--- src/rtl/udar_scan_sched.sv ---
// udar_scan_sched: sweep scheduler for the ultrasonic radar.
// Moves the servo through the angle range one step at a time and waits for
// the servo to settle at each step. It then triggers the HC-SR04 ranging
// driver, never sooner than the sensor's re-trigger gap allows, and collects
// the range or a timeout. Each result is emitted as an (angle, length) record
// on a valid/ready stream.
module udar_scan_sched #(
    parameter int ANGLE_W     = 8,
    parameter int ANGLE_MIN   = 0,
    parameter int ANGLE_MAX   = 180,
    parameter int ANGLE_STEP  = 2,
    parameter int SETTLE_CYC  = 1000000,
    parameter int GAP_CYC     = 3000000,
    parameter int TIMEOUT_CYC = 2000000
) (
    input  logic               clk50M,
    input  logic               rst,
    input  logic               start,
    input  logic               stop,
    input  logic               cont,
    output logic [ANGLE_W-1:0] servo_angle,
    output logic               meas_en,
    input  logic               meas_done,
    input  logic [15:0]        meas_len,
    output logic               pt_valid,
    input  logic               pt_ready,
    output logic [ANGLE_W-1:0] pt_angle,
    output logic [15:0]        pt_len,
    output logic               pt_timeout,
    output logic               busy,
    output logic               sweep_done
);

    typedef enum logic [2:0] {
        S_IDLE   = 3'd0,
        S_SETTLE = 3'd1,
        S_TRIG   = 3'd2,
        S_WAIT   = 3'd3,
        S_EMIT   = 3'd4,
        S_ADV    = 3'd5
    } state_t;

    // Legality checks use one extra bit so that angle+step cannot wrap.
    localparam int AW = ANGLE_W + 1;
    localparam logic [AW-1:0]      A_MIN   = AW'(ANGLE_MIN);
    localparam logic [AW-1:0]      A_MAX   = AW'(ANGLE_MAX);
    localparam logic [AW-1:0]      A_STEP  = AW'(ANGLE_STEP);
    localparam logic [ANGLE_W-1:0] N_MIN   = ANGLE_W'(ANGLE_MIN);
    localparam logic [ANGLE_W-1:0] N_STEP  = ANGLE_W'(ANGLE_STEP);
    localparam logic [31:0]        SET_LIM = 32'(SETTLE_CYC - 1);
    localparam logic [31:0]        GAP_LIM = 32'(GAP_CYC);
    localparam logic [31:0]        TMO_LIM = 32'(TIMEOUT_CYC - 1);

    state_t             state_q;
    logic [ANGLE_W-1:0] angle_q;
    logic               dir_up_q;
    logic               stop_pend_q;
    logic [31:0]        settle_cnt_q;
    logic [31:0]        gap_cnt_q;
    logic [31:0]        tmo_cnt_q;
    logic               meas_en_q;
    logic               pt_valid_q;
    logic [ANGLE_W-1:0] pt_angle_q;
    logic [15:0]        pt_len_q;
    logic               pt_timeout_q;
    logic               busy_q;
    logic               sweep_done_q;

    logic [AW-1:0]      angle_wide_s;
    logic               up_ok_s;
    logic               dn_ok_s;
    logic               at_end_s;
    logic               dir_d;
    logic [ANGLE_W-1:0] angle_d;

    // Whether a step is legal in each direction, and where ADV would move next
    always_comb begin
        angle_wide_s = {1'b0, angle_q};
        up_ok_s      = ((angle_wide_s + A_STEP) <= A_MAX);
        dn_ok_s      = (angle_wide_s >= (A_MIN + A_STEP));
        if (dir_up_q) begin
            at_end_s = ~up_ok_s;
        end else begin
            at_end_s = ~dn_ok_s;
        end
        // At an endpoint the direction flips and the step goes the other way,
        // so the endpoint angle is not measured twice.
        dir_d = dir_up_q ^ at_end_s;
        if (dir_d) begin
            angle_d = angle_q + N_STEP;
        end else begin
            angle_d = angle_q - N_STEP;
        end
    end

    // Sweep FSM with all outputs registered
    always_ff @(posedge clk50M or posedge rst) begin
        if (rst) begin
            state_q      <= S_IDLE;
            angle_q      <= N_MIN;
            dir_up_q     <= 1'b1;
            stop_pend_q  <= 1'b0;
            settle_cnt_q <= 32'd0;
            gap_cnt_q    <= GAP_LIM;
            tmo_cnt_q    <= 32'd0;
            meas_en_q    <= 1'b0;
            pt_valid_q   <= 1'b0;
            pt_angle_q   <= '0;
            pt_len_q     <= 16'd0;
            pt_timeout_q <= 1'b0;
            busy_q       <= 1'b0;
            sweep_done_q <= 1'b0;
        end else begin
            meas_en_q    <= 1'b0;
            sweep_done_q <= 1'b0;
            // The gap counter runs freely and saturates, so the first trigger
            // after reset is not delayed.
            if (gap_cnt_q < GAP_LIM) begin
                gap_cnt_q <= gap_cnt_q + 32'd1;
            end
            if (stop && (state_q != S_IDLE)) begin
                stop_pend_q <= 1'b1;
            end
            case (state_q)
                S_IDLE: begin
                    stop_pend_q <= 1'b0;
                    if (start) begin
                        angle_q      <= N_MIN;
                        dir_up_q     <= 1'b1;
                        settle_cnt_q <= 32'd0;
                        busy_q       <= 1'b1;
                        state_q      <= S_SETTLE;
                    end
                end
                S_SETTLE: begin
                    settle_cnt_q <= settle_cnt_q + 32'd1;
                    if ((settle_cnt_q >= SET_LIM) && (gap_cnt_q >= GAP_LIM)) begin
                        meas_en_q <= 1'b1;
                        state_q   <= S_TRIG;
                    end
                end
                S_TRIG: begin
                    gap_cnt_q <= 32'd0;
                    tmo_cnt_q <= 32'd0;
                    state_q   <= S_WAIT;
                end
                S_WAIT: begin
                    tmo_cnt_q <= tmo_cnt_q + 32'd1;
                    // A real answer beats a timeout that lands in the same cycle.
                    if (meas_done) begin
                        pt_len_q     <= meas_len;
                        pt_timeout_q <= 1'b0;
                        pt_angle_q   <= angle_q;
                        pt_valid_q   <= 1'b1;
                        state_q      <= S_EMIT;
                    end else if (tmo_cnt_q >= TMO_LIM) begin
                        pt_len_q     <= 16'hFFFF;
                        pt_timeout_q <= 1'b1;
                        pt_angle_q   <= angle_q;
                        pt_valid_q   <= 1'b1;
                        state_q      <= S_EMIT;
                    end
                end
                S_EMIT: begin
                    if (pt_ready) begin
                        pt_valid_q <= 1'b0;
                        state_q    <= S_ADV;
                        // sweep_done must be high during ADV itself, so the
                        // endpoint decision ADV will make is computed here.
                        sweep_done_q <= at_end_s & ~(stop_pend_q | stop);
                    end
                end
                S_ADV: begin
                    if (stop_pend_q) begin
                        stop_pend_q <= 1'b0;
                        busy_q      <= 1'b0;
                        state_q     <= S_IDLE;
                    end else if (at_end_s && !cont) begin
                        busy_q  <= 1'b0;
                        state_q <= S_IDLE;
                    end else begin
                        angle_q      <= angle_d;
                        dir_up_q     <= dir_d;
                        settle_cnt_q <= 32'd0;
                        state_q      <= S_SETTLE;
                    end
                end
                default: begin
                    busy_q     <= 1'b0;
                    pt_valid_q <= 1'b0;
                    state_q    <= S_IDLE;
                end
            endcase
        end
    end

    assign servo_angle = angle_q;
    assign meas_en     = meas_en_q;
    assign pt_valid    = pt_valid_q;
    assign pt_angle    = pt_angle_q;
    assign pt_len      = pt_len_q;
    assign pt_timeout  = pt_timeout_q;
    assign busy        = busy_q;
    assign sweep_done  = sweep_done_q;

endmodule

--- config.mk ---
export PLATFORM = ihp-sg13g2
export DESIGN_NAME = udar_scan_sched
export DESIGN_NICKNAME = d
export VERILOG_FILES = /design/src/rtl/udar_scan_sched.sv
export SDC_FILE = /design/constraint.sdc
export NUM_CORES = 1
export LEC_CHECK = 0
export BUFFER_PORTS_ARGS = -buffer_cell sg13g2_buf_2
export CORE_MARGIN = 30
export CORE_UTILIZATION = 30
export CTS_CLUSTER_DIAMETER = 150
export DETAILED_ROUTE_END_ITERATION = 8
export GPL_TIMING_DRIVEN = 0
export MAX_ROUTING_LAYER = Metal4
export PLACE_DENSITY = 0.47
export SYNTH_ARGS = -nofsm -noshare
export SYNTH_HDL_FRONTEND = slang
export SYNTH_SLANG_ARGS = --single-unit
export TNS_END_PERCENT = 5
--- constraint.sdc ---
create_clock -name clk50M -period 2.7 [get_ports clk50M]
set_clock_uncertainty 0.2 [all_clocks]
set_input_delay 0.135 -clock clk50M [delete_from_list [all_inputs] [get_ports clk50M]]
set_output_delay 0.135 -clock clk50M [all_outputs]
set_load 0.01 [all_outputs]
--- ihp-sg13g2_excerpts/config.mk ---
# Excerpt of ihp-sg13g2/config.mk
# A value set with ?= is a default, which the design's own settings replace.
export DONT_USE_CELLS += \
sg13g2_lgcp_1 \
sg13g2_sighold \
sg13g2_slgcp_1 \
sg13g2_dfrbp_2
export IO_PLACER_V ?= Metal2
export IO_PLACER_H ?= Metal3
export CORE_MARGIN ?= 17.5
export PLACE_DENSITY ?= 0.65
export MIN_ROUTING_LAYER    ?= Metal2
export MAX_ROUTING_LAYER    ?= Metal5
--- ihp-sg13g2_excerpts/tech.lef ---
# Excerpt of ihp-sg13g2/lef/sg13g2_tech.lef
LAYER Metal2
  TYPE ROUTING ;
  DIRECTION VERTICAL ;
  PITCH 0.48 ;
  WIDTH 0.20 ;
END Metal2
LAYER Metal3
  TYPE ROUTING ;
  DIRECTION HORIZONTAL ;
  PITCH 0.42 ;
  WIDTH 0.20 ;
END Metal3
LAYER Metal4
  TYPE ROUTING ;
  DIRECTION VERTICAL ;
  PITCH 0.48 ;
  WIDTH 0.20 ;
END Metal4
LAYER Metal5
  TYPE ROUTING ;
  DIRECTION HORIZONTAL ;
  PITCH 0.42 ;
  WIDTH 0.20 ;
END Metal5
# Excerpt of ihp-sg13g2/lef/sg13g2_stdcell.lef
SITE CoreSite
  CLASS CORE ;
  SIZE 0.48 BY 3.78 ;
END CoreSite
--- ihp-sg13g2_excerpts/setRC.tcl ---
# Excerpt of ihp-sg13g2/setRC.tcl
# kohm/um and pF/um, for estimates until the routed wires are extracted.
set_layer_rc -layer Metal2 -resistance 2.53519E-03 -capacitance 1.69121E-04
set_layer_rc -layer Metal3 -resistance 1.54329E-03 -capacitance 1.82832E-04
set_layer_rc -layer Metal4 -resistance 6.31424E-04 -capacitance 1.66454E-04
set_layer_rc -layer Metal5 -resistance 6.84051E-04 -capacitance 8.57431E-05
set_wire_rc -signal -resistance 2.07259E-03 -capacitance 1.73072E-04
set_wire_rc -clock -resistance 2.48603E-03 -capacitance 1.44812E-04
--- ihp-sg13g2_excerpts/cells.lib ---
/* An excerpt, not the whole library; the values are those that the flow read. It holds, for a
   selection of cell families, the type with the most instances after synthesis (run 1). Some cells
   of the worst setup path after layout (run 1) are included. Some of that path's arcs have their
   delay table, with only the index points near the path's slews and loads. Of an arc's conditions,
   only those that set its delay on the path are kept. Further tables are examples, with their first
   few index points only. Other cells, attributes and tables are omitted. */
/* ihp-sg13g2/lib/sg13g2_stdcell_typ_1p20V_25C.lib */
library (sg13g2_stdcell_typ_1p20V_25C) {
  delay_model : table_lookup;
  capacitive_load_unit (1,pf);
  leakage_power_unit : "1pW";
  time_unit : "1ns";
  voltage_unit : "1V";
  nom_temperature : 25;
  nom_voltage : 1.2;
  operating_conditions (sg13g2_stdcell_typ_1p20V_25C) {
    process : 1;
    temperature : 25;
    voltage : 1.2;
  }
  lu_table_template (TIMING_DELAY_7x7ds1) {
    variable_1 : input_net_transition;
    variable_2 : total_output_net_capacitance;
  }
  power_lut_template (passive_POWER_7x1ds1) {
    variable_1 : input_transition_time;
  }
  cell (sg13g2_buf_1) {
    area : 7.2576;
    pin (X) {
      direction : "output";
      function : "A";
      max_capacitance : 0.3;
      timing () {
        related_pin : "A";
        timing_sense : positive_unate;
        timing_type : combinational;
        cell_rise (TIMING_DELAY_7x7ds1) {
          index_1 ("0.0186, 0.0966");
          index_2 ("0.039, 0.0648, 0.108, 0.18");
          values ( \
            "0.158891, 0.230819, 0.350969, 0.551218", \
            "0.192875, 0.26469, 0.385024, 0.585176" \
          );
        }
      }
    }
    pin (A) {
      direction : "input";
      capacitance : 0.00226339;
      rise_capacitance : 0.00229273;
      fall_capacitance : 0.00223405;
    }
  }
  cell (sg13g2_dfrbpq_1) {
    area : 48.9888;
    cell_leakage_power : 510.516;
    pin (Q) {
      direction : "output";
      function : "IQ";
      max_capacitance : 0.3;
    }
    pin (CLK) {
      direction : "input";
      capacitance : 0.00276968;
      rise_capacitance : 0.00296935;
      fall_capacitance : 0.00253673;
      internal_power () {
        rise_power (passive_POWER_7x1ds1) {
          index_1 ("0.0186, 0.0966, 0.174");
          values ( \
            "0.0110468, 0.0106605, 0.0106869" \
          );
        }
      }
    }
    pin (D) {
      direction : "input";
      capacitance : 0.00141962;
      rise_capacitance : 0.00140953;
      fall_capacitance : 0.00142972;
    }
    pin (RESET_B) {
      direction : "input";
      capacitance : 0.00508666;
      rise_capacitance : 0.00509659;
      fall_capacitance : 0.00507838;
    }
    ff (IQ,IQN) {
      clear : "RESET_B'";
      clocked_on : "CLK";
      next_state : "D";
    }
  }
  cell (sg13g2_mux2_1) {
    area : 18.144;
    pin (X) {
      direction : "output";
      function : "(!S*A0)+(S*A1)";
      max_capacitance : 0.3;
      timing () {
        related_pin : "S";
        timing_sense : negative_unate;
        timing_type : combinational;
        when : "(A0 * !A1)";
        cell_fall (TIMING_DELAY_7x7ds1) {
          index_1 ("0.174, 0.3294");
          index_2 ("0.001, 0.0234, 0.039");
          values ( \
            "0.193266, 0.259153, 0.295551", \
            "0.223782, 0.289763, 0.326061" \
          );
        }
      }
    }
    pin (A0) {
      direction : "input";
      capacitance : 0.00278055;
      rise_capacitance : 0.00282301;
      fall_capacitance : 0.00273808;
    }
    pin (A1) {
      direction : "input";
      capacitance : 0.00288461;
      rise_capacitance : 0.0029269;
      fall_capacitance : 0.00284232;
    }
    pin (S) {
      direction : "input";
      capacitance : 0.00505031;
      rise_capacitance : 0.00509659;
      fall_capacitance : 0.00500403;
    }
  }
  cell (sg13g2_nand4_1) {
    area : 10.8864;
    pin (Y) {
      direction : "output";
      function : "!(A*B*C*D)";
      max_capacitance : 0.3;
      timing () {
        related_pin : "A";
        timing_sense : negative_unate;
        timing_type : combinational;
        cell_fall (TIMING_DELAY_7x7ds1) {
          index_1 ("0.0186, 0.0966, 0.174");
          index_2 ("0.001, 0.0234, 0.039");
          values ( \
            "0.0571422, 0.23621, 0.358715", \
            "0.0832838, 0.269501, 0.392465", \
            "0.101703, 0.302745, 0.426483" \
          );
        }
      }
    }
    pin (A) {
      direction : "input";
      capacitance : 0.00287103;
      rise_capacitance : 0.00290247;
      fall_capacitance : 0.00283958;
    }
    pin (B) {
      direction : "input";
      capacitance : 0.00301034;
      rise_capacitance : 0.00310698;
      fall_capacitance : 0.00291369;
    }
    pin (C) {
      direction : "input";
      capacitance : 0.00302907;
      rise_capacitance : 0.00313842;
      fall_capacitance : 0.00291972;
    }
    pin (D) {
      direction : "input";
      capacitance : 0.00299934;
      rise_capacitance : 0.00312127;
      fall_capacitance : 0.00287742;
    }
  }
  cell (sg13g2_nor2_1) {
    area : 7.2576;
    cell_leakage_power : 82.9235;
    pin (Y) {
      direction : "output";
      function : "!(A+B)";
      max_capacitance : 0.3;
    }
    pin (A) {
      direction : "input";
      capacitance : 0.00304068;
      rise_capacitance : 0.00301218;
      fall_capacitance : 0.00306918;
    }
    pin (B) {
      direction : "input";
      capacitance : 0.00291906;
      rise_capacitance : 0.00299277;
      fall_capacitance : 0.00284534;
    }
  }
  cell (sg13g2_o21ai_1) {
    area : 9.072;
    cell_leakage_power : 126.64;
    pin (Y) {
      direction : "output";
      function : "!((A1+A2)*B1)";
      max_capacitance : 0.3;
      timing () {
        related_pin : "A2";
        timing_sense : negative_unate;
        timing_type : combinational;
        cell_fall (TIMING_DELAY_7x7ds1) {
          index_1 ("0.0966, 0.174, 0.3294");
          index_2 ("0.001, 0.0234, 0.039");
          values ( \
            "0.0625656, 0.168741, 0.233757", \
            "0.0752713, 0.197652, 0.26575", \
            "0.0903018, 0.244209, 0.320506" \
          );
        }
      }
    }
    pin (A1) {
      direction : "input";
      capacitance : 0.00337155;
      rise_capacitance : 0.00346418;
      fall_capacitance : 0.00327892;
    }
    pin (A2) {
      direction : "input";
      capacitance : 0.0033406;
      rise_capacitance : 0.00352754;
      fall_capacitance : 0.00315366;
    }
    pin (B1) {
      direction : "input";
      capacitance : 0.00320963;
      rise_capacitance : 0.00329962;
      fall_capacitance : 0.00311964;
    }
  }
  cell (sg13g2_or2_2) {
    area : 10.8864;
    pin (X) {
      direction : "output";
      function : "(A+B)";
      max_capacitance : 0.6;
      timing () {
        related_pin : "B";
        timing_sense : positive_unate;
        timing_type : combinational;
        cell_fall (TIMING_DELAY_7x7ds1) {
          index_1 ("0.0186, 0.0966, 0.174");
          index_2 ("0.001, 0.0468, 0.078");
          values ( \
            "0.114227, 0.192783, 0.230313", \
            "0.148559, 0.22736, 0.2652", \
            "0.176515, 0.256731, 0.294816" \
          );
        }
      }
    }
    pin (A) {
      direction : "input";
      capacitance : 0.00245609;
      rise_capacitance : 0.00244437;
      fall_capacitance : 0.00246782;
    }
    pin (B) {
      direction : "input";
      capacitance : 0.00228363;
      rise_capacitance : 0.00233603;
      fall_capacitance : 0.00223122;
    }
  }
}
-- Word level (Yosys, flattened, before mapping)
Index checks and enable logic that the tools add are counted.
- reductions and logical operators: 19
- eq/ne operators: 12
- magnitude comparators: 6
- bitwise logic cells: 8
- mux-type cells: 44
- add/subtract/negate cells: 6
- operator list (operator ; count):
    $mux 32 ; 5
    $add 32x1->32 const B ; 3
    $pmux 32 s3 ; 1
    $pmux 32 s2 ; 1
    $mux 8 ; 6
    $ge 32x20->1 const B ; 1
    $ge 32x21->1 const B ; 1
    $ge 32x22->1 const B ; 1
    $lt 32x22->1 const B ; 1
    $mux 16 ; 2
    $mux 1 ; 18
    $pmux 3 s6 ; 1
    $pmux 8 s2 ; 1
    $mux 3 ; 5
    $reduce_and 4->1 ; 3
    $ne 2x2->1 const B ; 5
    $add 8x2->9 const B ; 1
    $le 9x8->1 const B ; 1
    $add 8x2->8 const B ; 1
    $ge 8x2->1 const B ; 1
    $reduce_bool 2->1 ; 4
    $reduce_or 4->1 ; 2
    $sub 8x2->8 const B ; 1
    $eq 3x2->1 const B ; 2
    15 further kinds ; 27
- register bits after elaboration: 138
- output and inout port bits: 37
- word-level logic and storage cells: 109
- input bits: 23

-- Depth between registers and ports, before layout
Gate-level depths: netlist (run 1).
- word-level depth: 9
- gate-level depth with buffers: 9
- gate-level depth less buffers: 6

-- Worst setup path after synthesis (run 1)
OpenSTA, ideal clock, no wires.
- path kind: register to register
- start: register tmo_cnt_q[0]
- end: register tmo_cnt_q[20]
- stages on the path, launching flop included: 9
- arrival time: 1.242 ns
- clock period less this slack: 1.566 ns
- library setup time: 0.124 ns
- data required time: 2.376 ns
- path slack: 1.134 ns
- path buffers: 2
- cell sequence: dfrbpq_1 > buf_8 > nand3_1 > nor4_2 > and4_1 > buf_8 > nand3_1 > or3_1 > a21oi_2
- word-level cells in the longest chain between the ends: 2
- RTL lines (item ; RTL line ; RTL):
    start: declaration ; 60 ; logic [31:0] tmo_cnt_q;
    start signal: assignment ; 148 ; tmo_cnt_q <= tmo_cnt_q + 32'd1;
    $add 32x1->32 ; 148 ;
    $pmux 32 s2 ; 124 ; case (state_q)
No other way between the ends.
A chain may end at the register's enable or synchronous reset.

-- Worst setup path in the final report (run 1)
- start: register tmo_cnt_q[3]
- end: register pt_len_q[15] (netlist: pt_len[15])
- word-level cells in the longest chain between the ends: 3
- RTL lines (item ; RTL line ; RTL):
    $ge 32x21->1 ; 156 ; end else if (tmo_cnt_q >= TMO_LIM) begin
    $reduce_bool 2->1 (no source line) ; - ;
    $reduce_and 2->1 (no source line) ; - ;
    end signal: assignment ; 151 ; pt_len_q <= meas_len;
    end: declaration ; 64 ; logic [15:0] pt_len_q;
No other way between the ends.

-- The excerpt's cells in the synthesized netlist (run 1)
- instances and area (cell ; count ; total area (µm²)):
    dfrbpq_1 ; 136 ; 6662.5
    o21ai_1 ; 68 ; 616.9
    nor2_1 ; 67 ; 486.3
    mux2_1 ; 29 ; 526.2
    buf_1 ; 29 ; 210.5
    nand4_1 ; 20 ; 217.7
    or2_2 ; 1 ; 10.9
    types not in the excerpt (31) ; 400 ; 4222.0
    total ; 750 ; 12952.9

-- Worst setup path after layout (run 1), arc by arc
With extracted wires. A load is pins plus wire; the timer also models wire resistance, so a delay can differ from the table's value at that load.
- path kind: register to register
- clock arrival at the launching flip-flop: 0.3628 ns
- arc by arc (cell ; pins ; edges ; wire delay to the input (ns) ; input slew (ns) ; load capacitance (pF) ; cell delay (ns) ; arrival at the output (ns)):
    dfrbpq_1 ; CLK to Q ; rise to rise ; 0.0000 ; 0.0234 ; 0.0220 ; 0.2196 ; 0.5824
    nand4_1 ; A to Y ; rise to fall ; 0.0003 ; 0.0963 ; 0.0118 ; 0.1732 ; 0.7559
    or2_2 ; B to X ; fall to fall ; 0.0002 ; 0.1649 ; 0.0134 ; 0.1948 ; 0.9509
    a221oi_1 ; B2 to Y ; fall to rise ; 0.0002 ; 0.0499 ; 0.0085 ; 0.1861 ; 1.1371
    o21ai_1 ; A2 to Y ; rise to fall ; 0.0001 ; 0.1700 ; 0.0092 ; 0.1188 ; 1.2560
    nor2_1 ; B to Y ; fall to rise ; 0.0001 ; 0.0867 ; 0.0045 ; 0.0780 ; 1.3341
    buf_4 ; A to X ; rise to rise ; 0.0000 ; 0.0663 ; 0.0348 ; 0.1237 ; 1.4578
    buf_1 ; A to X ; rise to rise ; 0.0007 ; 0.0510 ; 0.0789 ; 0.2830 ; 1.7415
    buf_8 ; A to X ; rise to rise ; 0.0007 ; 0.3242 ; 0.0401 ; 0.1691 ; 1.9113
    buf_1 ; A to X ; rise to rise ; 0.0001 ; 0.0453 ; 0.0638 ; 0.2385 ; 2.1499
    mux2_1 ; S to X ; rise to fall ; 0.0008 ; 0.2637 ; 0.0063 ; 0.2264 ; 2.3770
- arrival time: 2.3771 ns
- data required time: 2.7422 ns
- path slack: 0.3650 ns

==> results of run 1 <==
area by class of cell:
class	count	area, um^2
inverters	28	154
tie cells	2	14.5
clock inverters	8	43.5
clock buffers	49	1500
multi-input cells	531	5500
fillers	2643	26600
flip-flops and latches	136	6660
plain buffers	54	626
repair buffers	128	1230
power by group:
part | total [mW] | internal (mW) | switching [mW]
combinational | 0.763 | 0.343 | 0.420
clock | 2.51 | 1.76 | 0.746
sequential | 3.16 | 3.05 | 0.110
metrics by stage:
stage	hold slack [ns]	cell area (um^2)	std cells
2_1_floorplan	0.0264	13000	751
3_3_place_gp	0.0662	13500	807
3_5_place_dp	0.0675	13800	857
4_1_cts	0.0742	15700	936
5_1_grt	0.0815	15700	936
6_report	0.0701	15700	936
synthesized netlist by cell type, types with 2 or more instances:
library cell	number	area share, %
nor4_2	4	0.67
nor4_1	23	1.9
nand3b_1	5	0.49
nor2b_1	19	1.3
nor2_2	2	0.17
nor2_1	67	3.8
nor3_1	27	1.9
nor3_2	4	0.50
nand2_1	39	2.2
or3_1	13	1.3
a21oi_1	37	2.6
or2_1	13	0.91
buf_2	7	0.49
nand3_1	38	2.7
xnor2_1	28	3.1
and3_1	7	0.69
and4_1	6	0.67
a21o_1	19	1.9
xor2_1	9	1.0
mux2_1	29	4.1
nand2b_1	26	1.8
o21ai_1	68	4.8
a21oi_2	2	0.22
nand4_1	20	1.7
buf_1	29	1.6
and2_1	13	0.91
a221oi_1	4	0.45
buf_4	8	0.90
buf_8	10	1.8
inv_1	28	1.2
dfrbpq_1	136	51
a22oi_1	3	0.25
nand2_2	2	0.17
worst min path at each step:
stage | slack [ns] | to | cells past startpoint | from
final | 0.07 | gap_cnt_q[29] | 1 | gap_cnt_q[29]
after CTS | 0.07 | gap_cnt_q[26] | 1 | gap_cnt_q[26]
after floorplan | 0.03 | sweep_done | 2 | pt_ready
after detailed placement | 0.07 | gap_cnt_q[28] | 1 | gap_cnt_q[28]
after global placement | 0.07 | gap_cnt_q[25] | 1 | gap_cnt_q[25]
after global routing | 0.08 | gap_cnt_q[26] | 1 | gap_cnt_q[26]
routing by layer:
metal   up-vias  global-route usage [%]
Metal1     3079                       -
Metal2     2576                    11.5
Metal3       41                    8.15
Metal4        0                       0
Metal5        -                       -
registers in the layout (all words and copies together), names as in the netlist:
| register | cells |
|---|---|
| pt_timeout | 1 |
| stop_pend_q | 1 |
| pt_len | 16 |
| sweep_done | 1 |
| dir_up_q | 1 |
| settle_cnt_q | 32 |
| busy | 1 |
| pt_valid | 1 |
| meas_en | 1 |
| state_q | 3 |
| pt_angle | 7 |
| tmo_cnt_q | 32 |
| servo_angle | 7 |
| gap_cnt_q | 32 |
worst register-to-register path, delay by kind of cell, from the launching register on:
kind | cells | stage delay [ns]
compound gates | 2 | 0.31
buf+inv | 4 | 0.81
flops | 1 | 0.22
mux | 1 | 0.23
simple gates | 3 | 0.44
logic make-up after synthesis:
logic type / synth area share [%]
AO/OA/AOI/OAI: 10.1
XOR/XNOR: 4.15
buffers and inverters: 6.01
flip-flops: 51.4
multiplexers: 4.06
other: 0.0560
AND/OR/NAND/NOR: 24.1
==> summary.txt, run 1 <==
ROUTE
-------------------------------------------------------------------------------
Count of TritonRoute iterations in the first routing pass                     4
Metal3 wirelength from detailed routing                                11800 um
1st-iter DRT viols                                                          181
Detailed-route vias per instance                                           6.09
Vias after detailed routing                                                5696
Uppermost layer routed                                                   Metal4
Routed wire length per instance                                         27.8 um
Post-Route WL                                                          26000 um
Final routed DRC violation total                                              0
Length of routed Metal4 wiring                                           189 um
Final ANT Viol Nets                                                           0
Wire length on Metal2                                                  14000 um

CLOCK NETWORK
-------------------------------------------------------------------------------
Number of post-CTS setup repair buffers                                       0
H-Tree Depth                                                                  5
Cts bufs inserted                                                            49
Clock latency on the worst-skew pair                                    0.36 ns
Root Driver                                                               buf_8
Longest Clk Path Bufs                                                         3
Number of sinks on the clock net                                            136
Clock tree from TritonCTS                                                 built
Number of resized instances in the post-cts repair step                       0
CTS Hold Buffers Added                                                       22
Clock transition at path regs                                           0.02 ns

TIMING
-------------------------------------------------------------------------------
Setup repair after global routing missed its margin                       false
Maximum clock frequency                                                 428 MHz
Max-fanout violation count                                                    1
Period utilisation layout                                                 86.5%
Time the final worst path needs with I/O delays and setup               2.33 ns
Least setup slack across all paths after layout                        0.365 ns
Aggregate negative setup slack                                             0 ns
Transition time of the tightest slew-check pin                         0.651 ns
Headroom to the max-slew limit                                            74.0%
Final number of max-transition violations                                     0
Setup Viol. Count Final                                                       0
Number of hold violations in the final report                                 0

DIE
-------------------------------------------------------------------------------
Vertical die dimension                                                   268 um
Number of tapcells                                                            0
Die Area                                                             71700 um^2
Cell row count                                                               54
Core Region                                                          42300 um^2
Initial standard-cell utilization of the core                             30.6%
Width of the die                                                         268 um
I/O pin count                                                                60

CELLS AND AREA
-------------------------------------------------------------------------------
Commonest non-fill, non-tap cell in the layout                         dfrbpq_1
Growth of design area from synthesis to finish                            21.5%
Share of layout cells above drive strength 1                              15.8%
Antenna Cells                                                                 0
Leading cell types in the layout, fill and taps excluded           136 x dfrbpq_1, 79 x buf_1, 68 x o21ai_1
Final core utilization                                                    37.2%
NumNets Final                                                               953

SYNTH
-------------------------------------------------------------------------------
Post-synth cell types                                                        38
Synth Cell Area                                                      13000 um^2
Average instance area after synthesis                                 17.3 um^2
Synthesis warning total                                                       1
Gate Count Post-Synth                                                       750
Synth Flop Type                                                        dfrbpq_1
Register area share after synthesis                                       51.4%
Flip-flop and latch count after synthesis                                   136

POWER
-------------------------------------------------------------------------------
Maximum ir drop on the vdd rail                                       0.00887 V
Total power of the final layout                                         6.44 mW
Pwr/cell area                                                       409 nW/um^2
Leak Pwr                                                                1760 nW

PLACE
-------------------------------------------------------------------------------
Placed wire-length estimate after detailed placement                   19200 um
Worst-case setup slack after placement                                 0.309 ns
Final weighted congestion of routability-driven global placement          0.617
Number of buffers added on ports                                             56

WORST SETUP PATH
-------------------------------------------------------------------------------
Critical Path RT                                                        2.74 ns
FF-to-FF End                                                         pt_len[15]
Worst path depth                                                             10
Setup slack of the worst register-to-register path                      0.37 ns
FF-to-FF path depth                                                          10
Stage delay of the slowest cell on the critical path                    0.28 ns
Path type of the worst setup path                                  flop to flop
Critical path buffers and inverters                                           4
CP Capture Type                                                            flop
Delay-heaviest family, CP                                          buffers and inverters
Biggest fanout along the worst timing path                                    8
Master of the slowest instance on the critical path                       buf_1
Critical path's most frequent cell                                        buf_1
Critical Path Source Type                                                  flop
Crit path launch                                                   tmo_cnt_q[3]
Worst Setup EP                                                       pt_len[15]
Critical path, cell by cell                                        nand4_1 -> or2_2 -> a221oi_1 -> o21ai_1 -> nor2_1 -> buf_4 -> buf_1 -> buf_8 -> buf_1 -> mux2_1
Worst flop-to-flop path startpoint                                 tmo_cnt_q[3]
Arrival time at the worst endpoint                                      2.38 ns

RUN STATUS
-------------------------------------------------------------------------------
Failing checks                                                     fanout limit
Outcome                                                            finished with violations

GLOBAL ROUTE
-------------------------------------------------------------------------------
Number of global-route vias before repair                                  6063
Residual overflow from global routing                                         0
Largest net degree at the start of global routing                            17
Overall track demand over capacity in global routing                      6.67%
Antenna violations before repair                                              0
First-pass GRT wire length                                             40600 um

WORST HOLD PATH
-------------------------------------------------------------------------------
Hold Path Class                                                    flop to flop

JOB
-------------------------------------------------------------------------------
Max-cap violations                                                            0

No activity file was read; power rests on OpenSTA's default activity.
==> run 2, diff against run 1 <==
==> config.mk (replaced) <==
export PLATFORM = ihp-sg13g2
export DESIGN_NAME = udar_scan_sched
export DESIGN_NICKNAME = d
export VERILOG_FILES = /design/src/rtl/udar_scan_sched.sv
export SDC_FILE = /design/constraint.sdc
export NUM_CORES = 1
export LEC_CHECK = 0
export CORE_ASPECT_RATIO = 1.2
export CORE_MARGIN = 30
export CORE_UTILIZATION = 56
export CTS_CLUSTER_DIAMETER = 150
export DETAILED_ROUTE_END_ITERATION = 8
export DONT_BUFFER_PORTS = 1
export GPL_TIMING_DRIVEN = 0
export MAX_ROUTING_LAYER = Metal4
export PLACE_DENSITY = 0.77
export SYNTH_ARGS = -nofsm -noshare
export SYNTH_HDL_FRONTEND = slang
export SYNTH_SLANG_ARGS = --single-unit
export TNS_END_PERCENT = 5
==> run 2 against run 1 <==
The flow still finishes with violations (fanout limit); power down 1.2%; final area down 3.2%; die area fell by 37%; first-iteration DRC count increased by 80%; combinational power decreased by 14%; count of clock-buffer cells in the layout unchanged; largest power group unchanged.
==> summary.txt, run 2 (synthesis gave the netlist of run 1 again) <==
RUN STATUS
-------------------------------------------------------------------------------
Outcome                                                            finished with violations   unchanged
Failing checks                                                     fanout limit   unchanged

ROUTE
-------------------------------------------------------------------------------
1st-iter DRT viols                                                          326   was 181
Post-Route WL                                                          25400 um   was 26000 um
Count of TritonRoute iterations in the first routing pass                     4   unchanged
Wire length on Metal2                                                  14000 um   about the same
Uppermost layer routed                                                   Metal4   unchanged
Metal3 wirelength from detailed routing                                10300 um   was 11800 um
Detailed-route vias per instance                                           6.69   was 6.09
Length of routed Metal4 wiring                                          1080 um   was 189 um
Vias after detailed routing                                                5894   was 5696
Routed wire length per instance                                         28.8 um   was 27.8 um
Final routed DRC violation total                                              0   unchanged
Final ANT Viol Nets                                                           0   unchanged

PLACE
-------------------------------------------------------------------------------
Placed cell count                                                           802   was 857
Placed wire-length estimate after detailed placement                   18700 um   was 19200 um
Number of buffers added on ports                                              0   was 56
Final weighted congestion of routability-driven global placement          0.636   was 0.617

TIMING
-------------------------------------------------------------------------------
Final number of max-transition violations                                     0   unchanged
Setup repair after global routing missed its margin                       false   unchanged
Headroom to the max-slew limit                                            76.4%   was 74.0%
Max-fanout violation count                                                    1   unchanged
Transition time of the tightest slew-check pin                         0.592 ns   was 0.651 ns
Number of hold violations in the final report                                 0   unchanged
Time the final worst path needs with I/O delays and setup               2.44 ns   was 2.33 ns
Maximum clock frequency                                                 410 MHz   was 428 MHz
Period utilisation layout                                                 90.3%   was 86.5%
Setup Viol. Count Final                                                       0   unchanged
Aggregate negative setup slack                                             0 ns   unchanged

CLOCK NETWORK
-------------------------------------------------------------------------------
Clock transition at path regs                                           0.03 ns   was 0.02 ns
Number of post-CTS setup repair buffers                                       0   unchanged
Cts bufs inserted                                                            49   unchanged
Clock tree from TritonCTS                                                 built   unchanged
Longest Clk Path Bufs                                                         3   unchanged
Number of resized instances in the post-cts repair step                       0   unchanged
H-Tree Depth                                                                  5   unchanged
CTS Hold Buffers Added                                                       22   unchanged
Number of sinks on the clock net                                            136   unchanged
Root Driver                                                               buf_8   unchanged
Clock latency on the worst-skew pair                                    0.37 ns   was 0.36 ns

WORST HOLD PATH
-------------------------------------------------------------------------------
Hold Path Class                                                    primary input to flop   was flop to flop
Startpoint of the worst hold path                                     meas_done   was gap_cnt_q[29]

WORST SETUP PATH
-------------------------------------------------------------------------------
Arrival time at the worst endpoint                                      2.48 ns   was 2.38 ns
Crit path launch                                                   tmo_cnt_q[0]   was tmo_cnt_q[3]
Worst flop-to-flop path startpoint                                 tmo_cnt_q[0]   was tmo_cnt_q[3]
Master of the slowest instance on the critical path                       buf_1   unchanged
Stage delay of the slowest cell on the critical path                    0.34 ns   was 0.28 ns
Critical Path RT                                                        2.75 ns   was 2.74 ns
Critical path, cell by cell                                        buf_8 -> nand3_1 -> or2_2 -> a221oi_1 -> o21ai_1 -> nor2_1 -> buf_4 -> buf_1 -> buf_8 -> buf_1 -> mux2_1   was nand4_1 -> or2_2 -> a221oi_1 -> o21ai_1 -> nor2_1 -> buf_4 -> buf_1 -> buf_8 -> buf_1 -> mux2_1
CP Capture Type                                                            flop   unchanged
Path type of the worst setup path                                  flop to flop   unchanged
Biggest fanout along the worst timing path                                    8   unchanged
Critical Path Source Type                                                  flop   unchanged

DIE
-------------------------------------------------------------------------------
Core Region                                                          23000 um^2   was 42300 um^2
I/O pin count                                                                60   unchanged
Die Area                                                             45100 um^2   was 71700 um^2
Vertical die dimension                                                   227 um   was 268 um
Initial standard-cell utilization of the core                             56.3%   was 30.6%
Width of the die                                                         199 um   was 268 um
Number of tapcells                                                            0   unchanged
Cell row count                                                               44   was 54

CELLS AND AREA
-------------------------------------------------------------------------------
Share of layout cells above drive strength 1                              10.4%   was 15.8%
Post-route insts no fill                                                    881   was 936
Total area of multi-input combinational cells                         5500 um^2   unchanged
Antenna Cells                                                                 0   unchanged
Commonest non-fill, non-tap cell in the layout                         dfrbpq_1   unchanged
Number of fill cells in the layout                                         1049   was 2643
Area occupied by registers                                            6660 um^2   unchanged
NumNets Final                                                               898   was 953
Growth of design area from synthesis to finish                            17.6%   was 21.5%
Leading cell types in the layout, fill and taps excluded           136 x dfrbpq_1, 80 x buf_1, 68 x o21ai_1   was 136 x dfrbpq_1, 79 x buf_1, 68 x o21ai_1
Largest registers                                                  gap_cnt_q: 32 flops, settle_cnt_q: 32 flops, tmo_cnt_q: 32 flops   unchanged

GLOBAL ROUTE
-------------------------------------------------------------------------------
Overall track demand over capacity in global routing                      10.4%   was 6.67%
Largest net degree at the start of global routing                            17   unchanged
First-pass GRT wire length                                             39700 um   was 40600 um
Number of global-route vias before repair                                  5937   was 6063
Antenna violations before repair                                              0   unchanged
Residual overflow from global routing                                         0   unchanged

POWER
-------------------------------------------------------------------------------
Pwr/cell area                                                       417 nW/um^2   was 409 nW/um^2
Total power of the final layout                                         6.36 mW   was 6.44 mW
Leak Pwr                                                                 604 nW   was 1760 nW
Maximum ir drop on the vdd rail                                       0.00888 V   was 0.00887 V

JOB
-------------------------------------------------------------------------------
Max-cap violations                                                            0   unchanged

==> run 2: area by class of cell <==
cell class              count  share of cell area [%]
tie cells                   2                  0.0952
multi-input cells         531                    36.1
repair buffers             73                    4.79
flip-flops and latches    136                    43.7
clock buffers              49                    9.87
plain buffers              54                    4.11
inverters                  28                    1.01
clock inverters             8                   0.286
==> run 2: final timing paths <==
path                                   end  slack (ns)  cells after the start
setup / recovery               pt_angle[7]        0.26                     11
max in group asynchronous    gap_cnt_q[14]        1.38                      5
hold / removal                  pt_len[11]       0.006                      4
min in group asynchronous  settle_cnt_q[1]        0.30                      3
hold reg to reg              gap_cnt_q[23]        0.08                      1
setup reg to reg               pt_angle[7]        0.26                     11
==> run 2: critical path, delay by kind of cell, from the launching register on <==
family | cells | cell delay (ns)
buffers and inverters | 5 | 0.97
AOI/OAI and AO/OA | 2 | 0.32
DFF | 1 | 0.19
muxes | 1 | 0.24
and+or+nand+nor | 3 | 0.38
==> run 2: routing by layer <==
| metal | vias up | global-route usage, % |
|---|---|---|
| Metal3 | 211 | 11.0 |
| Metal5 | - | - |
| Metal1 | 2970 | - |
| Metal2 | 2713 | 19.7 |
| Metal4 | 0 | 0.215 |
==> run 2: per-stage QoR <==
stage / hold WS (ns) / util (%) / cell area (um^2) / worst slack, ns
2_1_floorplan: 0.0264 / - / 13000 / 0.970
3_3_place_gp: 0.0428 / 56.4 / 13000 / 0.586
3_5_place_dp: 0.0409 / 58.0 / 13300 / 0.230
4_1_cts: 0.00319 / 66.3 / 15200 / 0.230
5_1_grt: 0.0338 / 66.3 / 15200 / 0.122
6_report: 0.00634 / 66.3 / 15200 / 0.262
==> run 2: report_power, final <==
part / total (mW) / internal [mW] / switching [mW]
clock: 2.50 / 1.76 / 0.732
sequential: 3.21 / 3.05 / 0.151
combinational: 0.659 / 0.290 / 0.369
total: 6.36 / 5.11 / 1.25
==> run 3, diff against run 2 <==
--- a/config.mk
+++ b/config.mk
@@ -7,13 +7,13 @@
 export LEC_CHECK = 0
 export CORE_ASPECT_RATIO = 1.2
 export CORE_MARGIN = 30
-export CORE_UTILIZATION = 56
+export CORE_UTILIZATION = 38
 export CTS_CLUSTER_DIAMETER = 150
 export DETAILED_ROUTE_END_ITERATION = 8
 export DONT_BUFFER_PORTS = 1
 export GPL_TIMING_DRIVEN = 0
 export MAX_ROUTING_LAYER = Metal4
-export PLACE_DENSITY = 0.77
+export PLACE_DENSITY = 0.55
 export SYNTH_ARGS = -nofsm -noshare
 export SYNTH_HDL_FRONTEND = slang
 export SYNTH_SLANG_ARGS = --single-unit
==> run 3 against run 2 <==
The flow still finishes with violations (fanout limit); flip-flop and latch count stayed put; first-iteration DRC count down 18%; critical path depth stayed put; setup slack better by 0.021 ns; hold slack better by 0.0086 ns; via count shrank 1.9%; sequential power about the same; count of clock-buffer cells in the layout stayed put; fmax grew 0.87%.
==> summary.txt, run 3 (synthesis gave the netlist of run 1 again) <==
CELLS AND AREA
-------------------------------------------------------------------------------
Area occupied by registers                                            6660 um^2   unchanged
Leading cell types in the layout, fill and taps excluded           136 x dfrbpq_1, 80 x buf_1, 68 x o21ai_1   unchanged
NumNets Final                                                               897   was 898
Post-route insts no fill                                                    880   was 881
Number of fill cells in the layout                                         1958   was 1049
Largest registers                                                  gap_cnt_q: 32 flops, settle_cnt_q: 32 flops, tmo_cnt_q: 32 flops   unchanged
Commonest non-fill, non-tap cell in the layout                         dfrbpq_1   unchanged
Antenna Cells                                                                 0   unchanged
Share of layout cells above drive strength 1                              10.5%   was 10.4%
Growth of design area from synthesis to finish                            17.5%   was 17.6%
Total area of multi-input combinational cells                         5500 um^2   unchanged

TIMING
-------------------------------------------------------------------------------
Setup Viol. Count Final                                                       0   unchanged
Worst Hold Margin                                                     0.0149 ns   was 0.00634 ns
Time the final worst path needs with I/O delays and setup               2.42 ns   was 2.44 ns
Setup repair after global routing missed its margin                       false   unchanged
Aggregate negative setup slack                                             0 ns   unchanged
Period utilisation layout                                                 89.5%   was 90.3%
Max-fanout violation count                                                    1   unchanged
Headroom to the max-slew limit                                            75.3%   was 76.4%
Maximum clock frequency                                                 414 MHz   was 410 MHz
Final number of max-transition violations                                     0   unchanged
Transition time of the tightest slew-check pin                         0.620 ns   was 0.592 ns
Number of hold violations in the final report                                 0   unchanged
Least setup slack across all paths after layout                        0.283 ns   was 0.262 ns

WORST SETUP PATH
-------------------------------------------------------------------------------
Critical Path Source Type                                                  flop   unchanged
FF-to-FF End                                                          pt_len[1]   was pt_angle[7]
Worst flop-to-flop path startpoint                                 tmo_cnt_q[0]   unchanged
Crit path launch                                                   tmo_cnt_q[0]   unchanged
Arrival time at the worst endpoint                                      2.47 ns   was 2.48 ns
Worst Setup EP                                                        pt_len[1]   was pt_angle[7]
FF-to-FF path depth                                                          11   unchanged
Setup slack of the worst register-to-register path                      0.28 ns   was 0.26 ns
Biggest fanout along the worst timing path                                    8   unchanged
Path type of the worst setup path                                  flop to flop   unchanged
CP Capture Type                                                            flop   unchanged
Critical Path RT                                                        2.75 ns   about the same

GLOBAL ROUTE
-------------------------------------------------------------------------------
Residual overflow from global routing                                         0   unchanged
Largest net degree at the start of global routing                            17   unchanged
First-pass GRT wire length                                             41100 um   was 39700 um
Number of global-route vias before repair                                  5989   was 5937
Overall track demand over capacity in global routing                      8.11%   was 10.4%
Antenna violations before repair                                              0   unchanged

POWER
-------------------------------------------------------------------------------
Total power of the final layout                                         6.36 mW   about the same
Clk pwr share                                                             39.3%   was 39.2%
Combinational fraction of design power                                    10.3%   was 10.4%
Maximum ir drop on the vdd rail                                       0.00584 V   was 0.00888 V
Seq pwr share                                                             50.4%   about the same
Leak Pwr                                                                1250 nW   was 604 nW
Switching power                                                         1.26 mW   was 1.25 mW
Cell-internal power                                                     5.11 mW   about the same
Switching Share                                                           19.7%   about the same
Pwr/cell area                                                       418 nW/um^2   was 417 nW/um^2

DIE
-------------------------------------------------------------------------------
Initial standard-cell utilization of the core                             38.5%   was 56.3%
Number of tapcells                                                            0   unchanged
Vertical die dimension                                                   262 um   was 227 um
Die Area                                                             59900 um^2   was 45100 um^2
I/O pin count                                                                60   unchanged
Cell row count                                                               53   was 44
Width of the die                                                         229 um   was 199 um
Core Region                                                          33700 um^2   was 23000 um^2

CLOCK NETWORK
-------------------------------------------------------------------------------
Number of post-CTS setup repair buffers                                       0   unchanged
Clock tree from TritonCTS                                                 built   unchanged
Clock latency on the worst-skew pair                                    0.37 ns   about the same
Root Driver                                                               buf_8   unchanged
H-Tree Depth                                                                  5   unchanged
Cts bufs inserted                                                            49   unchanged
Longest Clk Path Bufs                                                         3   unchanged
Clock transition at path regs                                           0.03 ns   about the same
Number of sinks on the clock net                                            136   unchanged

ROUTE
-------------------------------------------------------------------------------
Vias after detailed routing                                                5784   was 5894
Final routed DRC violation total                                              0   unchanged
Routed wire length per instance                                         29.6 um   was 28.8 um
1st-iter DRT viols                                                          268   was 326
Post-Route WL                                                          26000 um   was 25400 um
Detailed-route vias per instance                                           6.57   was 6.69
Final ANT Viol Nets                                                           0   unchanged
Count of TritonRoute iterations in the first routing pass                     4   unchanged

PLACE
-------------------------------------------------------------------------------
Final weighted congestion of routability-driven global placement          0.625   was 0.636
Number of buffers added on ports                                              0   unchanged
Placed cell count                                                           802   unchanged
Placed wire-length estimate after detailed placement                   19400 um   was 18700 um
Worst-case setup slack after placement                                 0.247 ns   was 0.230 ns

RUN STATUS
-------------------------------------------------------------------------------
Outcome                                                            finished with violations   unchanged
Failing checks                                                     fanout limit   unchanged

JOB
-------------------------------------------------------------------------------
Max-cap violations                                                            0   unchanged

WORST HOLD PATH
-------------------------------------------------------------------------------
Hold Path Class                                                    primary input to flop   unchanged

run 3: changes by cell type in the layout (fill, tap and decap cells not counted), sizes merged:
cell and delta:
dlygate4sd3 -1
run 3: worst min-delay path by stage:
stage / start / endpoint / slack [ns] / cells after the start
2_1_floorplan: pt_ready / sweep_done / 0.03 / 2
3_3_place_gp: pt_ready / sweep_done / 0.05 / 2
3_5_place_dp: pt_ready / sweep_done / 0.05 / 2
4_1_cts: meas_done / pt_len[12] / 0.004 / 4
5_1_grt: cont / busy / 0.03 / 5
6_report: meas_done / pt_len[12] / 0.01 / 4
run 3: area by class of cell:
| type | instances | area share, % |
|---|---|---|
| clock inverters | 8 | 0.286 |
| repair buffers | 72 | 4.68 |
| multi-input cells | 531 | 36.2 |
| inverters | 28 | 1.01 |
| flip-flops and latches | 136 | 43.8 |
| tie cells | 2 | 0.0954 |
| clock buffers | 49 | 9.88 |
| plain buffers | 54 | 4.11 |
run 3: through the flow:
| step | util [%] | instance area, um^2 |
|---|---|---|
| 2_1_floorplan | - | 13000 |
| 3_3_place_gp | 38.5 | 13000 |
| 3_5_place_dp | 39.6 | 13300 |
| 4_1_cts | 45.2 | 15200 |
| 5_1_grt | 45.2 | 15200 |
| 6_report | 45.2 | 15200 |
run 3: power by group through the flow:
stage | Combinational [mW] | Clock (mW) | Sequential (mW)
4_1_cts | 0.656 | 2.52 | 3.21
3_5_place_dp | 0.636 | 0 | 3.23
3_3_place_gp | 0.578 | 0 | 3.23
5_1_grt | 0.734 | 2.62 | 3.24
2_1_floorplan | 0.474 | 0 | 3.18
6_report | 0.656 | 2.50 | 3.20
run 3: worst max-delay path: stages, from the launching register on:
cell and delay, ns:
dfrbpq_1 0.18, buf_8 0.08, nand3_1 0.12, or2_2 0.18, a221oi_1 0.19, o21ai_1 0.14, nor2_1 0.08, buf_4 0.13
buf_1 0.26, buf_8 0.16, buf_1 0.32, mux2_1 0.24
run 3: what timing repair did:
action	CTS	global route
gates resized for setup	0	0
endpoints found under the hold margin	26	0
hold buffers	21	0
run 3: metal layers:
| layer | routed length (um) | part of all wire, % | GRT usage [%] |
|---|---|---|---|
| Metal2 | 14500 | 56 | 15.2 |
| Metal3 | 11000 | 42 | 8.89 |
| Metal5 | 0 | 0 | - |
| Metal4 | 598 | 2.3 | 0.0508 |
